<file path="src/rtl/mmio_input_port.sv">
// mmio_input_port: memory-mapped, debounced switch/button reader with sticky button-edge flags and a switch-change counter
module mmio_input_port #(
  parameter logic [31:0] BASE_ADDR       = 32'h0000_0100,
  parameter int          DEBOUNCE_CYCLES = 500000,
  parameter int          SYNC_STAGES     = 2
) (
  input  logic        clk,
  input  logic        rst,
  input  logic [15:0] sw,
  input  logic [4:0]  btn,
  input  logic        ReadEnM,
  input  logic [31:0] ReadAddrM,
  output logic [31:0] ReadDataM,
  output logic        HitM
);
  localparam int CW = $clog2(DEBOUNCE_CYCLES);
  localparam int NI = 21;
  logic [SYNC_STAGES-1:0][NI-1:0] sync_q, sync_d;
  logic [NI-1:0]                  synced, stable_q, stable_d;
  logic [NI-1:0][CW-1:0]          cnt_q, cnt_d;
  logic [4:0]                     btn_edge_q, btn_edge_d;
  logic [15:0]                    sw_changes_q, sw_changes_d;
  logic                           edge_rd;
  logic                           unused;
  assign unused = ^ReadAddrM[1:0];
  always_comb begin
    sync_d = {sync_q[SYNC_STAGES-2:0], btn, sw};
    synced = sync_q[SYNC_STAGES-1];
    stable_d = stable_q;
    cnt_d = '0;
    for (int i = 0; i < NI; i++)
      if (synced[i] != stable_q[i]) begin
        if (cnt_q[i] == CW'(DEBOUNCE_CYCLES-1)) stable_d[i] = synced[i];
        else cnt_d[i] = cnt_q[i] + 1'b1;
      end
    HitM = ReadEnM && (ReadAddrM[31:4] == BASE_ADDR[31:4]);
    edge_rd = HitM && (ReadAddrM[3:2] == 2'd2);
    // a rise on the clearing edge survives so the new press is not lost
    btn_edge_d = (edge_rd ? 5'b0 : btn_edge_q) | (stable_d[20:16] & ~stable_q[20:16]);
    sw_changes_d = sw_changes_q + 16'(stable_d[15:0] != stable_q[15:0]);
    ReadDataM = !HitM ? 32'b0 :
                ReadAddrM[3:2] == 2'd0 ? {16'b0, stable_q[15:0]} :
                ReadAddrM[3:2] == 2'd1 ? {27'b0, stable_q[20:16]} :
                ReadAddrM[3:2] == 2'd2 ? {27'b0, btn_edge_q} :
                                         {16'b0, sw_changes_q};
  end
  always_ff @(posedge clk)
    if (rst) begin
      sync_q       <= '0;
      stable_q     <= '0;
      cnt_q        <= '0;
      btn_edge_q   <= '0;
      sw_changes_q <= '0;
    end else begin
      sync_q       <= sync_d;
      stable_q     <= stable_d;
      cnt_q        <= cnt_d;
      btn_edge_q   <= btn_edge_d;
      sw_changes_q <= sw_changes_d;
    end
endmodule

</file>
<file path="config.mk">
export PLATFORM = ihp-sg13g2
export DESIGN_NAME = mmio_input_port
export DESIGN_NICKNAME = d
export VERILOG_FILES = /design/src/rtl/mmio_input_port.sv
export SDC_FILE = /design/constraint.sdc
export NUM_CORES = 1
export LEC_CHECK = 0
export ABC_AREA = 1
export BUFFER_PORTS_ARGS = -buffer_cell sg13g2_buf_1
export CORE_UTILIZATION = 55
export CTS_BUF_LIST = sg13g2_buf_2
export DETAILED_ROUTE_END_ITERATION = 16
export HOLD_SLACK_MARGIN = 0.03
export MAX_ROUTING_LAYER = Metal4
export PLACE_DENSITY_LB_ADDON = 0.25
export SYNTH_ARGS = -nofsm -noshare
export SYNTH_HDL_FRONTEND = slang
export SYNTH_SLANG_ARGS = --single-unit
</file>
<file path="constraint.sdc">
create_clock -name clk -period 2.5 [get_ports clk]
set_input_delay 0.25 -clock clk [delete_from_list [all_inputs] [get_ports clk]]
set_output_delay 0.25 -clock clk [all_outputs]
set_load 0.05 [all_outputs]
</file>
==> flow_summary_export.csv, run 1 <==
group,metric,value,unit
run_status,status,"finished, violations left",
run_status,violations,"max-fanout violations",
sta,fin_crit_sh,92.1,%
setup_path,crit_start,"cnt_q[65]",
floorplanning,core-area,73300,um2
floorplanning,io_pins,89,
setup_path,startpoint_type,"flop",
setup_path,worstSetupPathType,"reg2reg",
global_routing,grt_max_degree,17,
global_routing,grt-ovfl-total,0,
cells_and_area,multi_input_area,14600,um2
sta,fmax,0.435,GHz
floorplanning,taps,0,
setup_path,arrival,2.76,ns
setup_path,cp-end-kind,"flop",
min_path,hold_class,"in2reg",
min_path,worstHoldStart,"rst",
min_path,hold_depth,3,
drt,drtIter0Drc,709,
synth,syn_area_per_cell,15.5,um2
setup_path,cp_max_fo,4,
drt,post_drt_wl_per_cell,17.3,um
drt,wl_metal2,35.3,mm
floorplanning,dieWidth,308,um
sta,skew,0.0341,ns
place,place.gp.congestion,0.689,
global_routing,antenna_found_initial,1,
global_routing,grt_pass1_vias,17800,
job,timing.max_cap.violations,0,
cells_and_area,drive_gt1_share,10.3,%
drt,vias_per_cell,5.00,
sta,setup_tns,0,ns
setup_path,r2r_start,"cnt_q[65]",
sta,drv_fanout,1,
synth,synth.distinct_cells,36,
clock_network,numCtsBuffers,164,
synth,synthFlopType,"dfrbpq_1",
drt,drc,0,
global_routing,grt_pass1_wl,100,mm
floorplanning,initial_utilization,56.1,%
place,post-dp-hpwl,45.3,mm
drt,wl_metal4,973,um
power_and_ir_drop,vdd_ir_drop_max,5.16,mV
sta,whs,0.134,ns
sta,hold_violations,0,
setup_path,required,2.96,ns
sta,tightest_slew,0.373,ns
floorplanning,rows,71,
drt,route.metal3.wl,23.7,mm
power_and_ir_drop,p_leak,1770,nW
floorplanning,die_h,308,um
clock_network,cts_max_path_buffers,4,
synth,yosysWarnings,1,
synth,syn_inst,2651,
clock_network,root_buffer,"buf_2",
drt,firstDrtPassIters,5,
global_routing,grt_usage,11.4,%
setup_path,r2r_cells,19,
clock_network,cts_sinks,483,
synth,synth_seq_area_share,57.5,%
cells_and_area,seq_area,23700,um2
sta,max_slew_margin,85.1,%
power_and_ir_drop,power_density,298,nW/um2
synth,netlist_area,41100,um2
sta,setup_viol,0,
drt,ant_nets,0,
min_path,min_to,"synced[9]",
floorplanning,die_area,95100,um2
place,portBuffers,70,
drt,routed.top_layer,"Metal4",
setup_path,r2r-end,"sw_changes_q[15]",
setup_path,reg2reg_setup_slack,0.20,ns
clock_network,htree_num_levels,5,
sta,rsz0062_at_grt,"true",
sta,fin_crit,2.30,ns
clock_network,clk-insertion-delay-late,0.59,ns
cells_and_area,syn2layout_area_growth,15.3,%
sta,finalMaxSlewViolations,0,
cells_and_area,nets,3458,
drt,drt_wl_total,60.0,mm
synth,ys_seq_elements,483,
cells_and_area,fillers,3724,
clock_network,cts_tree,"done",
drt,vias,17300,
power_and_ir_drop,power.total,0.0141,W
clock_network,clk_pin_slew_worst_paths,0.06,ns
cells_and_area,utilization,64.7,%
[placed cells by master, fill, tap and decap left out, types with 28 or more instances in the layout]
cell type  count
dfrbpq_1     481
o21ai_1       28
nor2b_1       73
nor2_2        38
nand2_2       49
nor3_1       417
a21oi_1       36
buf_2        180
buf_1        147
nand2_1      296
nor2_1       562
inv_1        396
tiehi        483
inv_2         36
nor2b_2       31
[cell usage after synthesis, drive strengths merged, types with 13 or more instances]
master	n	area, um2
nand2	345	2670
nand3	27	245
dfrbpq	483	23700
nor3	432	3990
nor2b	104	1050
xnor2	19	276
nand3b	14	178
a21oi	36	327
buf	87	791
nor4	22	240
inv	382	2150
nor2	600	4490
nand4	13	142
a22oi	21	228
o21ai	28	254
[power by group]
group | switching [W] | internal (W)
registers | 0.0000144 | 0.0104
logic | 0.000191 | 0.0000704
clock network | 0.00195 | 0.00146
[worst max-delay path: stages, from the launching register on]
cell      delay [ns]
dfrbpq_1        0.22
nand2_1         0.08
inv_1           0.04
nand2_1         0.08
nor2_1          0.07
nand2_1         0.08
nor3_2          0.09
nor2_1          0.08
nand2_1         0.06
nor2_1          0.06
nand2_2         0.06
nand4_1         0.13
nor3_2          0.14
nand4_1         0.22
nor3_2          0.16
nand3_1         0.20
nor3_2          0.19
nand2_2         0.09
nand2b_2        0.04
nor2b_2         0.09
[final cells by class]
cell class              instances  share of cell area, %
flip-flops and latches        483                   49.9
multi-input cells            1697                   30.7
tie cells                     499                   7.64
inverters                     382                   4.53
clock buffers                 177                   3.39
repair buffers                175                   3.16
clock inverters                54                  0.662
diodes                          1                 0.0115
[kinds of logic after synthesis]
group	after synthesis	synth area share (%)
compound gates	85	1.97
buf+inv	469	7.14
simple gates	1587	32.4
other cells	2	0.0353
flops	483	57.5
xor+xnor	25	0.883
[worst max-delay path by stage]
| stage | to | cells after the start |
|---|---|---|
| after global placement | sw_changes_q[15] | 17 |
| after global routing | sw_changes_q[15] | 17 |
| after detailed placement | sw_changes_q[15] | 19 |
| final | sw_changes_q[15] | 19 |
| after CTS | sw_changes_q[15] | 19 |
| after floorplan | sw_changes_q[15] | 20 |
[registers in the layout, indices dropped and copies added, names as in the netlist]
register and count:
cnt_q 399, stable_q 21, sync_d 21, synced 21
sw_changes_q 16, btn_edge_q 5
[timing repair]
action	CTS	global route
hold buffers	24	0
gates resized for setup	0	14
endpoints found under the setup margin	0	6
endpoints found under the hold margin	21	0
setup buffers	0	9
[through the flow]
| step | std cells | instance area, um2 | worst slack [ns] |
|---|---|---|---|
| 2_1_floorplan | 3148 | 44700 | 0.550 |
| 3_3_place_gp | 3203 | 45000 | 0.241 |
| 3_5_place_dp | 3203 | 45000 | 0.154 |
| 4_1_cts | 3458 | 47300 | 0.126 |
| 5_1_grt | 3468 | 47400 | -0.0614 |
| 6_report | 3468 | 47400 | 0.199 |
[routing by layer]
layer / up-vias / global-route usage, %
Metal5: - / -
Metal4: 0 / 0
Metal3: 209 / 12.3
Metal2: 7385 / 21.5
Metal1: 9746 / -
Power figures use the tool's default switching activity.
==> run 2: changes to the inputs <==
- CORE_UTILIZATION: 55 -> 50
==> run 2 against run 1 <==
Compared with the run above: the flow still finishes with violations (max-fanout violations); wire length up 1.4%; register-to-register slack got worse by 0.07 ns; final cell count is 0.23% lower; die area increased by 8.8%; clock skew increased by 0.0043 ns; setup slack got worse by 0.072 ns; total power down 0.11%; critical path depth stayed put; maximum frequency shrank 3.0%; global-route usage shrank 0.67 points.
==> flow_summary_export.csv, run 2 (synthesized netlist as in run 1, its figures left out) <==
group,metric,value,unit
drt,ant_nets,0,
setup_path,cp_max_fo,5,
power_and_ir_drop,p_leak,2240,nW
setup_path,crit_buf_inv,1,
global_routing,grt_pass1_vias,18000,
floorplanning,die_h,322,um
power_and_ir_drop,vdd_ir_drop_max,4.66,mV
global_routing,grt-ovfl-total,0,
sta,setup_ws,0.126,ns
cells_and_area,seq_area,23700,um2
place,dp_slack,0.0664,ns
place,portBuffers,70,
setup_path,required,2.97,ns
power_and_ir_drop,power.total,0.0141,W
run_status,status,"finished, violations left",
run_status,violations,"max-fanout violations",
clock_network,cts_sinks,483,
cells_and_area,fin_area,47400,um2
clock_network,htree_num_levels,5,
setup_path,cpPeakStageDelay,0.23,ns
floorplanning,die_area,104000,um2
setup_path,reg2reg_setup_slack,0.13,ns
job,timing.max_cap.violations,0,
floorplanning,io_pins,89,
cells_and_area,drive_gt1_share,10.5,%
setup_path,cp-end-kind,"flop",
cells_and_area,regMostFlops,"cnt_q",
floorplanning,dieWidth,322,um
sta,rsz0062_at_grt,"true",
cells_and_area,final_cell_mix,"nor2_1 (558), tiehi (483), dfrbpq_1 (482)",
sta,fin_crit,2.37,ns
clock_network,root_buffer,"buf_2",
drt,firstDrtPassIters,4,
sta,max_slew_margin,85.0,%
drt,post_drt_wl_per_cell,17.6,um
floorplanning,rows,75,
place,post-dp-hpwl,45.5,mm
sta,hold_violations,0,
place,place.gp.congestion,0.682,
sta,drv_fanout,1,
sta,skew,0.0385,ns
cells_and_area,syn2layout_area_growth,15.3,%
sta,fin_crit_sh,94.9,%
global_routing,antenna_found_initial,1,
setup_path,path_cells,"nand2_1, inv_4, nand2_2, nor2b_2, nand2_1, nor3_2, nor2_1, nand2_1, nor2_1, nand2_2, nand4_1, nor3_2, nand4_1, nor3_2, nand3_1, nor3_2, nand2_2, nand2b_2, nor2b_2",
floorplanning,taps,0,
min_path,hold_class,"in2reg",
setup_path,arrival,2.85,ns
drt,drt_wl_total,60.8,mm
floorplanning,initial_utilization,50.7,%
cells_and_area,nets,3459,
sta,fmax,0.421,GHz
sta,finalMaxSlewViolations,0,
cells_and_area,multi_input_area,14600,um2
cells_and_area,largest_register_ffs,399,
drt,drc,0,
setup_path,critical-path-top-delay-family,"simple AND/OR/NAND/NOR gates",
clock_network,clk_pin_slew_worst_paths,0.06,ns
clock_network,numCtsBuffers,163,
sta,tightest_slew,0.376,ns
power_and_ir_drop,power_density,298,nW/um2
sta,setup_tns,0,ns
clock_network,cts_max_path_buffers,4,
drt,drtIter0Drc,692,
setup_path,cpMostUsedCell,"nor3_2",
cells_and_area,final_common_cell,"nor2_1",
floorplanning,core-area,81100,um2
sta,setup_viol,0,
clock_network,cts_tree,"done",
global_routing,grt_pass1_wl,102,mm
cells_and_area,fillers,4452,
setup_path,slowest_stage,"nand4_1",
setup_path,worstSetupPathType,"reg2reg",
setup_path,startpoint_type,"flop",
place,post_dp_cell_area,45000,um2
clock_network,clk-insertion-delay-late,0.61,ns
global_routing,grt_max_degree,17,
drt,vias_per_cell,5.02,
global_routing,grt_usage,10.7,%
drt,vias,17400,
==> run 2: cell types whose count changed in the layout (fill, tap and decap cells not counted), sizes merged <==
cell and delta:
buf +2, inv -10
==> run 2: stage by stage <==
| stage | instances | hold slack (ns) | utilization [%] |
|---|---|---|---|
| after floorplan | 3148 | 0.243 | - |
| after global placement | 3201 | 0.248 | 55.4 |
| after detailed placement | 3201 | 0.249 | 55.4 |
| after CTS | 3445 | 0.0986 | 58.2 |
| after global routing | 3460 | 0.0395 | 58.5 |
| final | 3460 | 0.165 | 58.5 |
==> run 2: worst min-delay path, stage by stage <==
cell,delay (ns)
dlygate4sd3_1,0.36
buf_1,0.07
nor2b_1,0.07
==> run 2: where the power goes <==
| part | internal [W] | switching (W) | total, W |
|---|---|---|---|
| registers | 0.0104 | 0.0000143 | 0.0104 |
| logic | 0.0000705 | 0.000192 | 0.000262 |
| clock network | 0.00145 | 0.00195 | 0.00341 |
| total | 0.0119 | 0.00216 | 0.0141 |
==> run 2: final cells by class <==
type / instances / area share [%]
repair buffers: 177 / 3.21
clock buffers: 177 / 3.39
diodes: 1 / 0.0115
inverters: 382 / 4.53
clock inverters: 44 / 0.528
flip-flops and latches: 483 / 49.9
tie cells: 499 / 7.64
multi-input cells: 1697 / 30.8
==> run 2: worst paths after layout <==
| path | from | to | cells after the start |
|---|---|---|---|
| setup / recovery | cnt_q[76] | sw_changes_q[15] | 19 |
| setup reg to reg | cnt_q[76] | sw_changes_q[15] | 19 |
| hold / removal | sw[3] | sync_d[24] | 3 |
| hold reg to reg | sync_d[34] | synced[13] | 1 |
==> run 2: metal layers <==
metal	track usage, %	share of wire [%]	wire, um
Metal2	20.0	58	35000
Metal3	11.8	41	24700
Metal4	0.0329	1.8	1100
Metal5	-	0	0
==> run 2: what timing repair did <==
| action | in CTS | in global routing |
|---|---|---|
| setup buffers | 0 | 13 |
| endpoints found under the hold margin | 26 | 1 |
| hold buffers | 23 | 1 |
| endpoints found under the setup margin | 0 | 7 |
| gates resized for setup | 0 | 23 |
==> run 3: changes to the inputs <==
- CTS_BUF_LIST: sg13g2_buf_2 -> sg13g2_buf_4 sg13g2_buf_8 sg13g2_buf_16
==> run 3 against run 2 <==
Compared with the run above: the run still ends with max-fanout violations unresolved; global-route usage decreased by 0.19 points; register-to-register slack improved by 0.02 ns; clock-buffer cell count decreased by 95; setup slack improved by 0.023 ns; utilization increased by 1.9 points; maximum frequency increased by 0.97%; die area unchanged; sequential power about the same; via count decreased by 2.8%; wire length decreased by 2.2%; clock power increased by 110%; critical endpoint unchanged; largest power group unchanged.
==> flow_summary_export.csv, run 3 (synthesized netlist as in run 1, its figures left out) <==
group,metric,value,unit
global_routing,grt_max_degree,17,
cells_and_area,final_common_cell,"nor2_1",
drt,drt_wl_total,59.5,mm
place,place.gp.congestion,0.682,
floorplanning,dieWidth,322,um
setup_path,cp-end-kind,"flop",
sta,fin_crit_sh,94.0,%
global_routing,grt_pass1_vias,17400,
sta,setup_tns,0,ns
run_status,status,"finished, violations left",
floorplanning,die_area,104000,um2
clock_network,clk_pin_slew_worst_paths,0.02,ns
setup_path,critPathCapture,"sw_changes_q[15]",
cells_and_area,antenna_cells,0,
global_routing,grt-ovfl-total,0,
clock_network,clk-insertion-delay-late,0.32,ns
min_path,hold_class,"in2reg",
floorplanning,rows,75,
global_routing,grt_pass1_wl,99.9,mm
floorplanning,core-area,81100,um2
place,post_dp_cell_area,45000,um2
setup_path,startpoint_type,"flop",
sta,hold_violations,0,
cells_and_area,nets,3353,
floorplanning,die_h,322,um
sta,drv_fanout,1,
setup_path,cpPeakStageDelay,0.24,ns
cells_and_area,largest_register_ffs,399,
cells_and_area,stdcell_count,3299,
setup_path,r2r_cells,19,
drt,drtIter0Drc,731,
setup_path,slowest_stage,"nand4_1",
cells_and_area,fin_area,48900,um2
floorplanning,taps,0,
setup_path,r2r_start,"cnt_q[190]",
setup_path,required,2.69,ns
setup_path,path_cells,"nand2_2, inv_4, nand2_2, nor2b_2, nand2_2, nor3_1, nor2_1, nand2_1, nor2_1, nand2_2, nand4_1, nor3_2, nand4_1, nor3_2, nand3_1, nor3_2, nand2_2, nand2b_2, nor2b_2",
floorplanning,initial_utilization,50.7,%
sta,rsz0062_at_grt,"true",
place,portBuffers,70,
drt,ant_nets,0,
cells_and_area,utilization,60.3,%
setup_path,arrival,2.54,ns
job,timing.max_cap.violations,0,
clock_network,cts_max_path_buffers,3,
setup_path,crit_start,"cnt_q[190]",
drt,vias_per_cell,5.12,
power_and_ir_drop,p_leak,2240,nW
place,post-dp-hpwl,45.5,mm
cells_and_area,fillers,4208,
cells_and_area,final_cell_mix,"nor2_1 (560), dfrbpq_1 (483), tiehi (483)",
clock_network,root_buffer,"buf_16",
setup_path,cpMostUsedCell,"nand2_2",
drt,vias,16900,
clock_network,cts_sinks,483,
cells_and_area,syn2layout_area_growth,19.0,%
setup_path,worstSetupPathType,"reg2reg",
global_routing,antenna_found_initial,0,
place,dp_cells,3201,
setup_path,reg2reg_setup_slack,0.15,ns
sta,fin_crit,2.35,ns
cells_and_area,regMostFlops,"cnt_q",
clock_network,numCtsBuffers,78,
floorplanning,io_pins,89,
sta,skew,0.00718,ns
drt,firstDrtPassIters,4,
clock_network,htree_num_levels,4,
sta,finalMaxSlewViolations,0,
power_and_ir_drop,power.total,0.0178,W
sta,tightest_slew,0.379,ns
clock_network,cts_tree,"done",
power_and_ir_drop,power_density,364,nW/um2
cells_and_area,drive_gt1_share,7.85,%
drt,post_drt_wl_per_cell,18.0,um
drt,drc,0,
run_status,violations,"max-fanout violations",
setup_path,cp_max_fo,4,
global_routing,grt_usage,10.5,%
power_and_ir_drop,vdd_ir_drop_max,20.7,mV
setup_path,r2r-end,"sw_changes_q[15]",
sta,max_slew_margin,84.9,%
sta,fmax,0.425,GHz
sta,setup_viol,0,
==> run 3: worst max-delay path, delay by kind of cell (launching register included) <==
family / cells / cell delay (ns)
DFF: 1 / 0.20
and+or+nand+nor: 18 / 2.00
buffers and inverters: 1 / 0.03
==> run 3: where the power goes <==
| part | internal (W) | switching [W] |
|---|---|---|
| logic | 0.0000530 | 0.000189 |
| registers | 0.0105 | 0.0000144 |
| clock network | 0.00476 | 0.00228 |
==> run 3: area by class of cell <==
cell class	count	area, um2	area share, %
clock buffer	82	3720	7.60
multi-input combinational	1697	14600	29.8
sequential	483	23700	48.4
tie	499	3620	7.40
timing repair buffer	156	1180	2.41
inverter	382	2150	4.39
==> run 3: worst min path at each step <==
stage               start          to  slack, ns  depth (start not counted)
2_1_floorplan  cnt_q[323]  cnt_q[323]       0.24                          1
3_3_place_gp   sync_d[27]   synced[6]       0.25                          1
3_5_place_dp   sync_d[34]  synced[13]       0.25                          1
4_1_cts             sw[7]  sync_d[28]       0.03                          2
5_1_grt            btn[0]  sync_d[37]       0.04                          2
6_report           sw[12]  sync_d[33]       0.09                          2
==> run 3: layer usage <==
metal | up-vias | GRT usage, % | wire length, um
Metal3 | 168 | 11.3 | 23700
Metal2 | 7205 | 20.0 | 34900
Metal4 | 0 | 0.0247 | 853
Metal5 | - | - | 0
Metal1 | 9522 | - | -
==> run 3: repair_timing <==
action / in CTS / in global routing
setup buffers: 0 / 13
gates resized for setup: 0 / 19
setup endpoints to repair: 0 / 7
hold endpoints to repair: 3 / 0
hold buffers: 3 / 0
==> run 3: metrics by stage <==
stage          hold WS [ns]  setup slack (ns)
2_1_floorplan         0.243             0.550
3_3_place_gp          0.248             0.168
3_5_place_dp          0.249            0.0664
4_1_cts              0.0319            0.0512
5_1_grt              0.0412           -0.0726
6_report             0.0897             0.149
